## config.mk

```make
export PLATFORM = asap7
export DESIGN_NAME = data_read_scheduler
export DESIGN_NICKNAME = d
export VERILOG_FILES = /design/src/rtl/data_read_scheduler.sv
export SDC_FILE = /design/constraint.sdc
export NUM_CORES = 1
export LEC_CHECK = 0
export ABC_AREA = 1
export BUFFER_PORTS_ARGS = -buffer_cell BUFx2_ASAP7_75t_R
export CAP_MARGIN = 20
export CORE_ASPECT_RATIO = 1.75
export CORE_MARGIN = 1
export CORE_UTILIZATION = 63
export CORNER = WC
export DETAILED_ROUTE_END_ITERATION = 12
export PLACE_DENSITY = 0.95
export SYNTH_ARGS = -nofsm -noshare
export SYNTH_HDL_FRONTEND = slang
export SYNTH_SLANG_ARGS = --single-unit
```

## constraint.sdc

```tcl
# times in ps, capacitances in fF
create_clock -name clk -period 1530 [get_ports clk]
set_input_delay 306 -clock clk [delete_from_list [all_inputs] [get_ports clk]]
set_output_delay 306 -clock clk [all_outputs]
set_load 5 [all_outputs]
```

## src/rtl/data_read_scheduler.sv

```systemverilog
// data_read_scheduler: arbitrates the shared data-FIFO read port between the
// STP, EVP and EVB command modules. It owns the registered read address and
// the FIFO fill count, and moves the address only on legal pops.
//
// Command handshake: a command transfers on any clock edge where cmd_valid
// and cmd_ready are both high. cmd_ready is high only in IDLE. Upstream holds
// cmd_valid and instr stable until the transfer happens.

package data_read_scheduler_pkg;
  // Number of address bits for a depth of 'value'; a depth of 1 still gets 1 bit.
  function automatic int log2(input int value);
    int r;
    r = 1;
    for (int i = 1; i < 31; i++) begin
      if ((1 << i) < value) r = i + 1;
    end
    return r;
  endfunction
endpackage

module data_read_scheduler
  import data_read_scheduler_pkg::*;
#(
  parameter int buffer_size = 1024,
  localparam int AW = log2(buffer_size)
) (
  input  logic          clk,
  input  logic          rst,
  input  logic          cmd_valid,
  input  logic [1:0]    instr,
  output logic          cmd_ready,
  input  logic          wr_en_data,
  input  logic          pop_STP,
  input  logic          pop_EVP,
  input  logic          pop_EVB,
  input  logic          done_STP,
  input  logic          done_EVP,
  input  logic          done_EVB,
  output logic          en_STP,
  output logic          en_EVP,
  output logic          en_EVB,
  output logic [AW-1:0] rd_addr_data,
  output logic [AW:0]   data_count,
  output logic          data_empty,
  output logic          data_full,
  output logic          err_flag,
  output logic [1:0]    state_dbg
);

  typedef enum logic [1:0] {
    S_IDLE  = 2'd0,
    S_RUN   = 2'd1,
    S_FLUSH = 2'd2
  } state_t;

  localparam logic [AW:0] FULL_CNT = (AW+1)'(buffer_size);
  localparam logic [AW:0] ONE_CNT  = (AW+1)'(1);

  state_t        state_q, state_d;
  logic [2:0]    en_q, en_d;          // bit 0 STP, bit 1 EVP, bit 2 EVB
  logic [AW-1:0] rd_addr_q;
  logic [AW:0]   count_q;
  logic          err_q;

  logic [2:0]    pop_vec;
  logic [2:0]    done_vec;
  logic [2:0]    legal_mask;
  logic          legal_pop;
  logic          illegal_pop;
  logic          overflow;

  assign pop_vec  = {pop_EVB, pop_EVP, pop_STP};
  assign done_vec = {done_EVB, done_EVP, done_STP};

  assign data_empty = (count_q == '0);
  assign data_full  = (count_q == FULL_CNT);

  // A pop counts only when it comes from the granted module and there is data.
  assign legal_pop   = (state_q == S_RUN) && |(pop_vec & en_q) && !data_empty;
  assign legal_mask  = legal_pop ? en_q : 3'b000;
  assign illegal_pop = |(pop_vec & ~legal_mask);
  // The FLUSH cycle clears the count first, so a write there can never overflow.
  assign overflow    = (state_q != S_FLUSH) && wr_en_data && !legal_pop && data_full;

  // State and grant registers.
  always_ff @(posedge clk or negedge rst) begin
    if (!rst) begin
      state_q <= S_IDLE;
      en_q    <= 3'b000;
    end else begin
      state_q <= state_d;
      en_q    <= en_d;
    end
  end

  // Next state and next grant: accept in IDLE, release on the granted done.
  always_comb begin
    state_d = state_q;
    en_d    = en_q;
    case (state_q)
      S_IDLE: begin
        en_d = 3'b000;
        if (cmd_valid) begin
          if (instr == 2'b11) begin
            state_d = S_FLUSH;
          end else begin
            state_d = S_RUN;
            en_d    = 3'b001 << instr;
          end
        end
      end
      S_RUN: begin
        if (|(done_vec & en_q)) begin
          state_d = S_IDLE;
          en_d    = 3'b000;
        end
      end
      S_FLUSH: begin
        state_d = S_IDLE;
        en_d    = 3'b000;
      end
      default: begin
        state_d = S_IDLE;
        en_d    = 3'b000;
      end
    endcase
  end

  // Read address, fill count and sticky error flag.
  always_ff @(posedge clk or negedge rst) begin
    if (!rst) begin
      rd_addr_q <= '0;
      count_q   <= '0;
      err_q     <= 1'b0;
    end else begin
      if (illegal_pop || overflow) err_q <= 1'b1;
      if (state_q == S_FLUSH) begin
        // Skip over everything still held; a full FIFO wraps back onto itself.
        rd_addr_q <= rd_addr_q + count_q[AW-1:0];
        count_q   <= wr_en_data ? ONE_CNT : '0;
      end else begin
        if (legal_pop) rd_addr_q <= rd_addr_q + 1'b1;
        if (wr_en_data && !legal_pop && !data_full) begin
          count_q <= count_q + ONE_CNT;
        end else if (!wr_en_data && legal_pop) begin
          count_q <= count_q - ONE_CNT;
        end
      end
    end
  end

  assign cmd_ready    = (state_q == S_IDLE);
  assign en_STP       = en_q[0];
  assign en_EVP       = en_q[1];
  assign en_EVB       = en_q[2];
  assign rd_addr_data = rd_addr_q;
  assign data_count   = count_q;
  assign err_flag     = err_q;
  assign state_dbg    = state_q;

endmodule

```

# Yosys cells after proc, flatten, opt, wreduce, memory -nomap -nowiden

Cells that the tools add are included.

Bits in registers: 27
Bits in writable memories: 0
Word-level logic and storage cells: 57
Output and inout port bits: 30
ROM bits: 0
Memories kept: 0
Latch bits: 0
Bits of input ports: 12

Add/sub/neg operators: 4
Bitwise gates (word level): 4
Eq/ne operators: 7
Muxes and demuxes: 15
Shift operators: 1
Reductions and logical operators: 21
Multiply operators: 0
Magnitude comparators: 0
Div/mod/pow operators: 0

Operators with widths:

| cell                    | number |
|---|---|
| $mux W11                | 3 |
| $mux W10                | 2 |
| $mux W3                 | 4 |
| $add A11 B1 Y11 const B | 1 |
| $eq A11 B11 Y1 const B  | 1 |
| $logic_not A11 Y1       | 1 |
| $sub A11 B1 Y11 const B | 1 |
| $add A10 B1 Y10 const B | 1 |
| $add A10 B10 Y10        | 1 |
| $and A3 B3 Y3           | 3 |
| $reduce_or A3 Y1        | 3 |
| $logic_and A1 B1 Y1     | 8 |
| $mux W2                 | 3 |
| $pmux W3 S2             | 1 |
| $eq A2 B2 Y1 const B    | 2 |
| $logic_not A1 Y1        | 4 |
| $ne A2 B2 Y1 const B    | 2 |
| $pmux W2 S2             | 1 |
| $not A3 Y3              | 1 |
| $reduce_bool A3 Y1      | 1 |
| $shl A1 B2 Y3 const A   | 1 |
| $eq A2 B1 Y1 const B    | 1 |
| $logic_not A2 Y1        | 1 |
| $ne A2 B1 Y1 const B    | 1 |
| 4 further kinds         | 4 |

# Longest topological paths before layout

Gate-level depths: netlist of the first run.

Depth in word-level cells: 9
Mapped depth: 16
Gate-level depth less buffers: 14

# Least setup slack after synthesis of the first run

Ideal clock, no wire load.

Path kind: input to register
Start point: in pop_EVP
End point: reg count_q[8] (netlist: data_count[8])
Stages on the path: 14
Arrival: 719.0 ps
Required time: 1,493.2 ps
Setup slack: 774.2 ps
Path buffers: 2
Cell sequence: AND2x2 > INVx1 > AOI21x1 > AOI21x1 > BUFx6f > NAND2x2 > BUFx12f > FAx1 > AOI21x1 > NAND2x1 > NAND2x1 > AO21x1 > AND2x2 > OAI21x1

Cells in the longest elaborated chain, start to end: 9
Elaborated cells between the ends (all ways): 11
Those cells by class: mux (2); bitwise (1); reduce/logical (8)

RTL lines:

| what                                  | RTL line | source |
|---|---|---|
| from (decl)                           | 34       | `input logic pop_EVP,` |
| $and A3 B3 Y3 (*)                     | 79       | `assign legal_pop = (state_q == S_RUN) && \|(pop_vec & en_q) && !data_empty;` |
| $reduce_or A3 Y1 (*)                  | 79       |  |
| $logic_and A1 B1 Y1 (*) (2 in series) | 79       |  |
| $logic_not A1 Y1                      | 143      | `if (wr_en_data && !legal_pop && !data_full) begin` |
| $logic_and A1 B1 Y1 (2 in series)     | 143      |  |
| $mux W11                              | 143      |  |
| $mux W11                              | 137      | `if (state_q == S_FLUSH) begin` |
| to (signal assigned)                  | 140      | `count_q <= wr_en_data ? ONE_CNT : '0;` |
| to (signal assigned)                  | 144      | `count_q <= count_q + ONE_CNT;` |
| to (signal assigned)                  | 146      | `count_q <= count_q - ONE_CNT;` |
| to (decl)                             | 62       | `logic [AW:0] count_q;` |

Mark *: on every way between the ends. The rest lies on a longest branch, timed or not.
A chain may end at the register's enable or synchronous reset.

# Worst setup path in the final report of the first run

Same ends and word-level chain as after synthesis.

==> results of run 1 <==
==> layout make-up <==
| cell class | instances | area (um2) | area share, % |
|---|---|---|---|
| inverter | 50 | 2.29 | 5.50 |
| sequential | 27 | 10.2 | 24.6 |
| clock buffer | 3 | 0.219 | 0.526 |
| multi-input combinational | 206 | 22.5 | 54.1 |
| tie | 27 | 1.18 | 2.84 |
| timing repair buffer | 41 | 2.99 | 7.18 |
| tap | 72 | 2.10 | 5.05 |
| clock inverter | 1 | 0.0875 | 0.210 |
==> logic make-up after synthesis <==
logic type      synth area share (%)
xor+xnor                        5.81
buf+inv                         9.28
other cells                    0.121
fa+ha+maj                       2.62
simple gates                    28.3
flops                           28.3
compound gates                  25.5
==> Yosys cell counts, types with 2 or more instances <==
cell | count | share of area (%)
NAND2x1 | 35 | 8.5
AOI21x1 | 11 | 3.5
AO22x1 | 2 | 0.73
NOR2x1 | 19 | 4.6
AO21x1 | 27 | 6.5
AND3x1 | 7 | 1.7
BUFx2 | 7 | 1.4
INVx1 | 44 | 5.3
FAx1 | 4 | 2.3
XOR2x2 | 12 | 5.3
BUFx6f | 2 | 0.81
AOI211x1 | 2 | 0.97
OAI22x1 | 4 | 1.6
AND2x2 | 15 | 3.6
OR3x1 | 5 | 1.2
AND4x1 | 2 | 0.56
OAI21x1 | 20 | 6.5
AO32x1 | 4 | 1.3
INVx2 | 5 | 0.81
DFFASRHQNx1 | 27 | 28
OA21x2 | 13 | 3.7
NAND3x1 | 6 | 2.7
NAND2x2 | 6 | 2.4
NOR2x2 | 5 | 2.0
==> registers in the layout, indices dropped and copies added (netlist names) <==
| name | flops |
|---|---|
| data_count | 11 |
| en_q | 3 |
| err_flag | 1 |
| rd_addr_data | 10 |
| state_dbg | 2 |
==> how the worst min path moves through the flow <==
stage / startpoint / end / slack, ps / depth (start not counted)
3_3_place_gp: rd_addr_data[9]$_DFFE_PN0P_ / rd_addr_data[9]$_DFFE_PN0P_ / 82 / 1
4_1_cts: rd_addr_data[9]$_DFFE_PN0P_ / rd_addr_data[9]$_DFFE_PN0P_ / 80 / 1
5_1_grt: rd_addr_data[9]$_DFFE_PN0P_ / rd_addr_data[9]$_DFFE_PN0P_ / 83 / 1
2_1_floorplan: rd_addr_data[9]$_DFFE_PN0P_ / rd_addr_data[9]$_DFFE_PN0P_ / 79 / 1
3_5_place_dp: rd_addr_data[9]$_DFFE_PN0P_ / rd_addr_data[9]$_DFFE_PN0P_ / 83 / 1
6_report: rd_addr_data[9]$_DFFE_PN0P_ / rd_addr_data[9]$_DFFE_PN0P_ / 79 / 1
==> routing by layer <==
metal | global-route usage [%] | share of wire, %
M7 | 0 | 0
M6 | 0 | 0
M5 | 2.83 | 3.7
M4 | 2.16 | 9.4
M3 | 23.4 | 59
M2 | 18.8 | 28
==> critical path, cell delays in order <==
cell	delay, ps
BUFx2	25
AND2x2	33
INVx1	16
AOI21x1	22
AOI21x1	92
NAND2x2	85
FAx1	76
AOI21x1	33
NAND2x1	32
NAND2x1	28
AO21x1	43
AND2x2	35
OAI21x1	17
==> power by group <==
group / switching (mW) / internal, mW
sequential: 0.00907 / 0.0249
combinational: 0.0596 / 0.0386
clock: 0.00558 / 0.00191
==> flow_metrics.env, run 1 <==
export IMPL_r2r_end="data_count[8]$_DFFE_PN0P_"
export IMPL_dp_slack_ps=650
export IMPL_startpoint="pop_EVP"
export IMPL_post_cts_repair_setup_buffers=0
export IMPL_postCtsHoldBufs=0
export IMPL_final_cell_mix="INVx1, BUFx2, NAND2x1"
export IMPL_netlist_instances=294
export IMPL_finalPower_uw=140
export IMPL_r2r_start="data_count[7]$_DFFE_PN0P_"
export IMPL_num_fill_cells=279
export IMPL_die_y_um=12.0
export IMPL_viasPerCell=6.49
export IMPL_pin_count=42
export IMPL_required_ps=1586
export IMPL_irDropWorstVdd_v=0.00182
export IMPL_port_buffers=41
export IMPL_clk_pin_slew_ps=78
export IMPL_nets=372
export IMPL_cts_max_path_buffers=2
export IMPL_synthArstFlopShare_pct=100
export IMPL_start_util_pct=65.6
export IMPL_place_area_um2=41.3
export IMPL_worstMarginPinSlew_ps=194
export IMPL_hold_class="flip-flop to flip-flop"
export IMPL_crit_type="input pin to flip-flop"
export IMPL_clockRootBuffer="BUFx2"
export IMPL_numCtsBuffers=3
export IMPL_ys_types=34
export IMPL_gp_congestion=0.547
export IMPL_grt_first_pass_wirelength_um=1190
export IMPL_synth_seq_area_share_pct=28.3
export IMPL_ys_ff_latch=27
export IMPL_cp_data_arrival_time_ps=847
export IMPL_clock_sinks=27
export IMPL_cp_start_kind="input pin"
export IMPL_run_status="finished, final reports clean"
export IMPL_tns_ps=0
export IMPL_endpoint="data_count[8]$_DFFE_PN0P_"
export IMPL_overflow=0
export IMPL_antenna_cells=0
export IMPL_grt_pass1_vias=2608
export IMPL_insertion_delay_ps=83
export IMPL_r2r_setup_slack_ps=817
export IMPL_cts_resized=0
export IMPL_r2r_cells=12
export IMPL_h_tree_depth=1
export IMPL_crit_fanout=14
export IMPL_drc_errors=0
export IMPL_period_minus_slack_ps=792
export IMPL_final_setup_skew_ps=9.52
export IMPL_endpoint_kind="flip-flop"
export IMPL_setup_viol=0
export IMPL_synth_flop_cell="DFFASRHQNx1"
export IMPL_fin_crit_sh_pct=51.7
export IMPL_hpwl_um=598
export IMPL_cts_tree="done"
export IMPL_wl_m2_um=208
export IMPL_setup_slack_ps=738
export IMPL_fmax_mhz=1260
export IMPL_final_util_pct=75.5
export IMPL_netlist_area_um2=36.1
export IMPL_place_inst=423
export IMPL_wirelength_um=735
export IMPL_maxCapViolCount=0
export IMPL_wl_m4_um=69
export IMPL_final_area_um2=41.6
export IMPL_areaGrowthSynthToFinish_pct=15.1
export IMPL_wl_per_cell_um=1.72
export IMPL_rsz0062_at_grt="false"
export IMPL_grt_max_degree=28
export IMPL_slew_headroom_pct=39.3
export IMPL_finalHoldViolCount=0
export IMPL_coreArea_um2=55.1
export IMPL_yosys_warnings=1
export IMPL_die_w_um=7.73
export IMPL_instances_no_fill=427
export IMPL_drtIter0Drc=103
export IMPL_p_leak_nw=401
export IMPL_dieArea_um2=92.8
export IMPL_ant_nets=0
export IMPL_post_route_cells_drive_above_1_share_pct=29.6
export IMPL_finalHoldWorstSlack_ps=79.1
export IMPL_slew_viol_final=0
export IMPL_power_density_mw_per_mm2=3370
export IMPL_avgSynthCellArea_um2=0.123
export IMPL_via_count=2770
export IMPL_drtPass1Iterations=3
export IMPL_wl_m3_um=430
export IMPL_grt_total_usage_pct=9.89
export IMPL_rows=36
Power figures use the tool's default switching activity.
==> run 2, diff against run 1 <==
--- a/config.mk
+++ b/config.mk
@@ -10,10 +10,10 @@
 export CAP_MARGIN = 20
 export CORE_ASPECT_RATIO = 1.75
 export CORE_MARGIN = 1
-export CORE_UTILIZATION = 63
+export CORE_UTILIZATION = 58
 export CORNER = WC
 export DETAILED_ROUTE_END_ITERATION = 12
-export PLACE_DENSITY = 0.95
+export PLACE_DENSITY = 0.93
 export SYNTH_ARGS = -nofsm -noshare
 export SYNTH_HDL_FRONTEND = slang
 export SYNTH_SLANG_ARGS = --single-unit
==> constraint.sdc (replaced) <==
# times in ps, capacitances in fF
create_clock -name clk -period 810 [get_ports clk]
set_input_delay 162 -clock clk [delete_from_list [all_inputs] [get_ports clk]]
set_output_delay 162 -clock clk [all_outputs]
set_load 5 [all_outputs]
==> run 2 against run 1 <==
Effect of this change: clock-buffer cell count unchanged; via count down 1.5%; die area up 6.8%; core utilization down 6.9 points; power up 88%; hold slack better by 1.8 ps; cell count up 1.2%; critical path depth up 1; register-to-register slack worse by 700 ps; wire length down 0.95%; highest routed layer unchanged.
==> flow_metrics.env, run 2 (same netlist as run 1, synthesis figures left out) <==
export IMPL_grt_first_pass_wirelength_um=1190
export IMPL_dieArea_um2=99.1
export IMPL_clk_pin_slew_ps=83
export IMPL_required_ps=863
export IMPL_top_layer="M5"
export IMPL_die_y_um=12.4
export IMPL_cts_resized=0
export IMPL_p_sw_uw=139
export IMPL_p_comb_share_pct=70.4
export IMPL_cpMaxStageDelayCell="DFFASRHQNx1"
export IMPL_final_common_cell="BUFx2"
export IMPL_port_buffers=41
export IMPL_wl_m4_um=60
export IMPL_cts_tree="done"
export IMPL_p_seq_share_pct=24.2
export IMPL_grt_pass1_vias=2683
export IMPL_numCtsBuffers=3
export IMPL_tns_ps=0
export IMPL_wl_per_cell_um=1.69
export IMPL_viasPerCell=6.31
export IMPL_via_count=2728
export IMPL_fin_crit_sh_pct=86.0
export IMPL_hold_class="flip-flop to flip-flop"
export IMPL_irDropWorstVdd_v=0.00146
export IMPL_maxCapViolCount=0
export IMPL_period_minus_slack_ps=696
export IMPL_instances_no_fill=432
export IMPL_crit_type="flip-flop to flip-flop"
export IMPL_overflow=0
export IMPL_slew_viol_final=0
export IMPL_final_util_pct=68.6
export IMPL_gp_congestion=0.545
export IMPL_rsz0062_at_grt="false"
export IMPL_grt_max_degree=28
export IMPL_clockRootBuffer="BUFx2"
export IMPL_power_density_mw_per_mm2=6310
export IMPL_pin_count=42
export IMPL_wl_m3_um=420
export IMPL_insertion_delay_ps=85
export IMPL_p_clk_share_pct=5.4
export IMPL_hpwl_um=595
export IMPL_die_w_um=7.97
export IMPL_worst_path_largest_cell_delay_ps=124
export IMPL_cp_start_kind="flip-flop"
export IMPL_finalPower_uw=264
export IMPL_grt_total_usage_pct=9.70
export IMPL_areaGrowthSynthToFinish_pct=15.7
export IMPL_finalHoldViolCount=0
export IMPL_finalHoldWorstSlack_ps=80.9
export IMPL_cp_data_arrival_time_ps=749
export IMPL_antenna_cells=0
export IMPL_fmax_mhz=1440
export IMPL_drc_errors=0
export IMPL_postCtsHoldBufs=0
export IMPL_post_route_cells_drive_above_1_share_pct=29.8
export IMPL_coreArea_um2=60.9
export IMPL_run_status="finished, final reports clean"
export IMPL_wl_m2_um=207
export IMPL_cpMostUsedCell="NAND2x1"
export IMPL_crit_chain="INVx3 > NAND2x1 > NOR2x1 > FAx1 > FAx1 > MAJx2 > AO21x1 > NAND2x1 > AOI21x1 > NAND2x1 > NAND2x1 > AOI21x1 > OAI21x1 > OAI21x1"
export IMPL_setup_slack_ps=114
export IMPL_place_inst=428
export IMPL_final_area_um2=41.8
export IMPL_drtIter0Drc=44
export IMPL_cts_max_path_buffers=2
export IMPL_h_tree_depth=1
export IMPL_p_leak_nw=402
export IMPL_setup_viol=0
export IMPL_ant_nets=0
export IMPL_nets=373
export IMPL_intPower_uw=124
export IMPL_dp_slack_ps=125
export IMPL_slew_headroom_pct=40.4
export IMPL_largest_reg_flops=11
export IMPL_cp_top_family="simple AND/OR/NAND/NOR gates"
export IMPL_crit_fanout=14
export IMPL_start_util_pct=59.3
export IMPL_place_area_um2=41.5
export IMPL_clock_sinks=27
export IMPL_worstMarginPinSlew_ps=191
export IMPL_endpoint_kind="flip-flop"
export IMPL_wirelength_um=728
export IMPL_drtPass1Iterations=2
export IMPL_path_buf_inv=1
export IMPL_post_cts_repair_setup_buffers=0
export IMPL_rows=38
export IMPL_switching_share_pct=52.9
export IMPL_final_cell_mix="BUFx2, INVx1, NAND2x1"
export IMPL_final_setup_skew_ps=10.9
run 2: worst paths after layout:
check	startpoint	end	slack, ps	cells past startpoint
min in group asynchronous	rst	data_count[7]$_DFFE_PN0P_	99	1
worst max register to register	state_dbg[1]$_DFFE_PN0P_	rd_addr_data[9]$_DFFE_PN0P_	114	14
worst min register to register	rd_addr_data[9]$_DFFE_PN0P_	rd_addr_data[9]$_DFFE_PN0P_	81	1
worst min-delay path	rd_addr_data[9]$_DFFE_PN0P_	rd_addr_data[9]$_DFFE_PN0P_	81	1
worst max-delay path	state_dbg[1]$_DFFE_PN0P_	rd_addr_data[9]$_DFFE_PN0P_	114	14
max in group asynchronous	rst	rd_addr_data[7]$_DFFE_PN0P_	664	1
run 2: per-layer routing:
| metal | global-route usage (%) | up-vias |
|---|---|---|
| M7 | 0 | - |
| M6 | 0 | 0 |
| M5 | 3.98 | 0 |
| M4 | 2.33 | 36 |
| M3 | 23.3 | 192 |
| M2 | 17.0 | 1460 |
| M1 | - | 1040 |
run 2: power by group through the flow:
stage	Combinational (mW)	Clock, mW	Sequential [mW]
floorplan	0.162	0	0.0607
global placement	0.183	0	0.0644
detailed placement	0.185	0	0.0647
CTS	0.186	0.0143	0.0637
global route	0.194	0.0150	0.0650
finish	0.186	0.0142	0.0638
run 2: final cells by class:
type	count	area (um2)
multi-input combinational	206	22.5
fill	333	19.1
sequential	27	10.2
timing repair buffer	42	3.06
inverter	50	2.29
tap	76	2.22
tie	27	1.18
clock buffer	3	0.219
clock inverter	1	0.0875
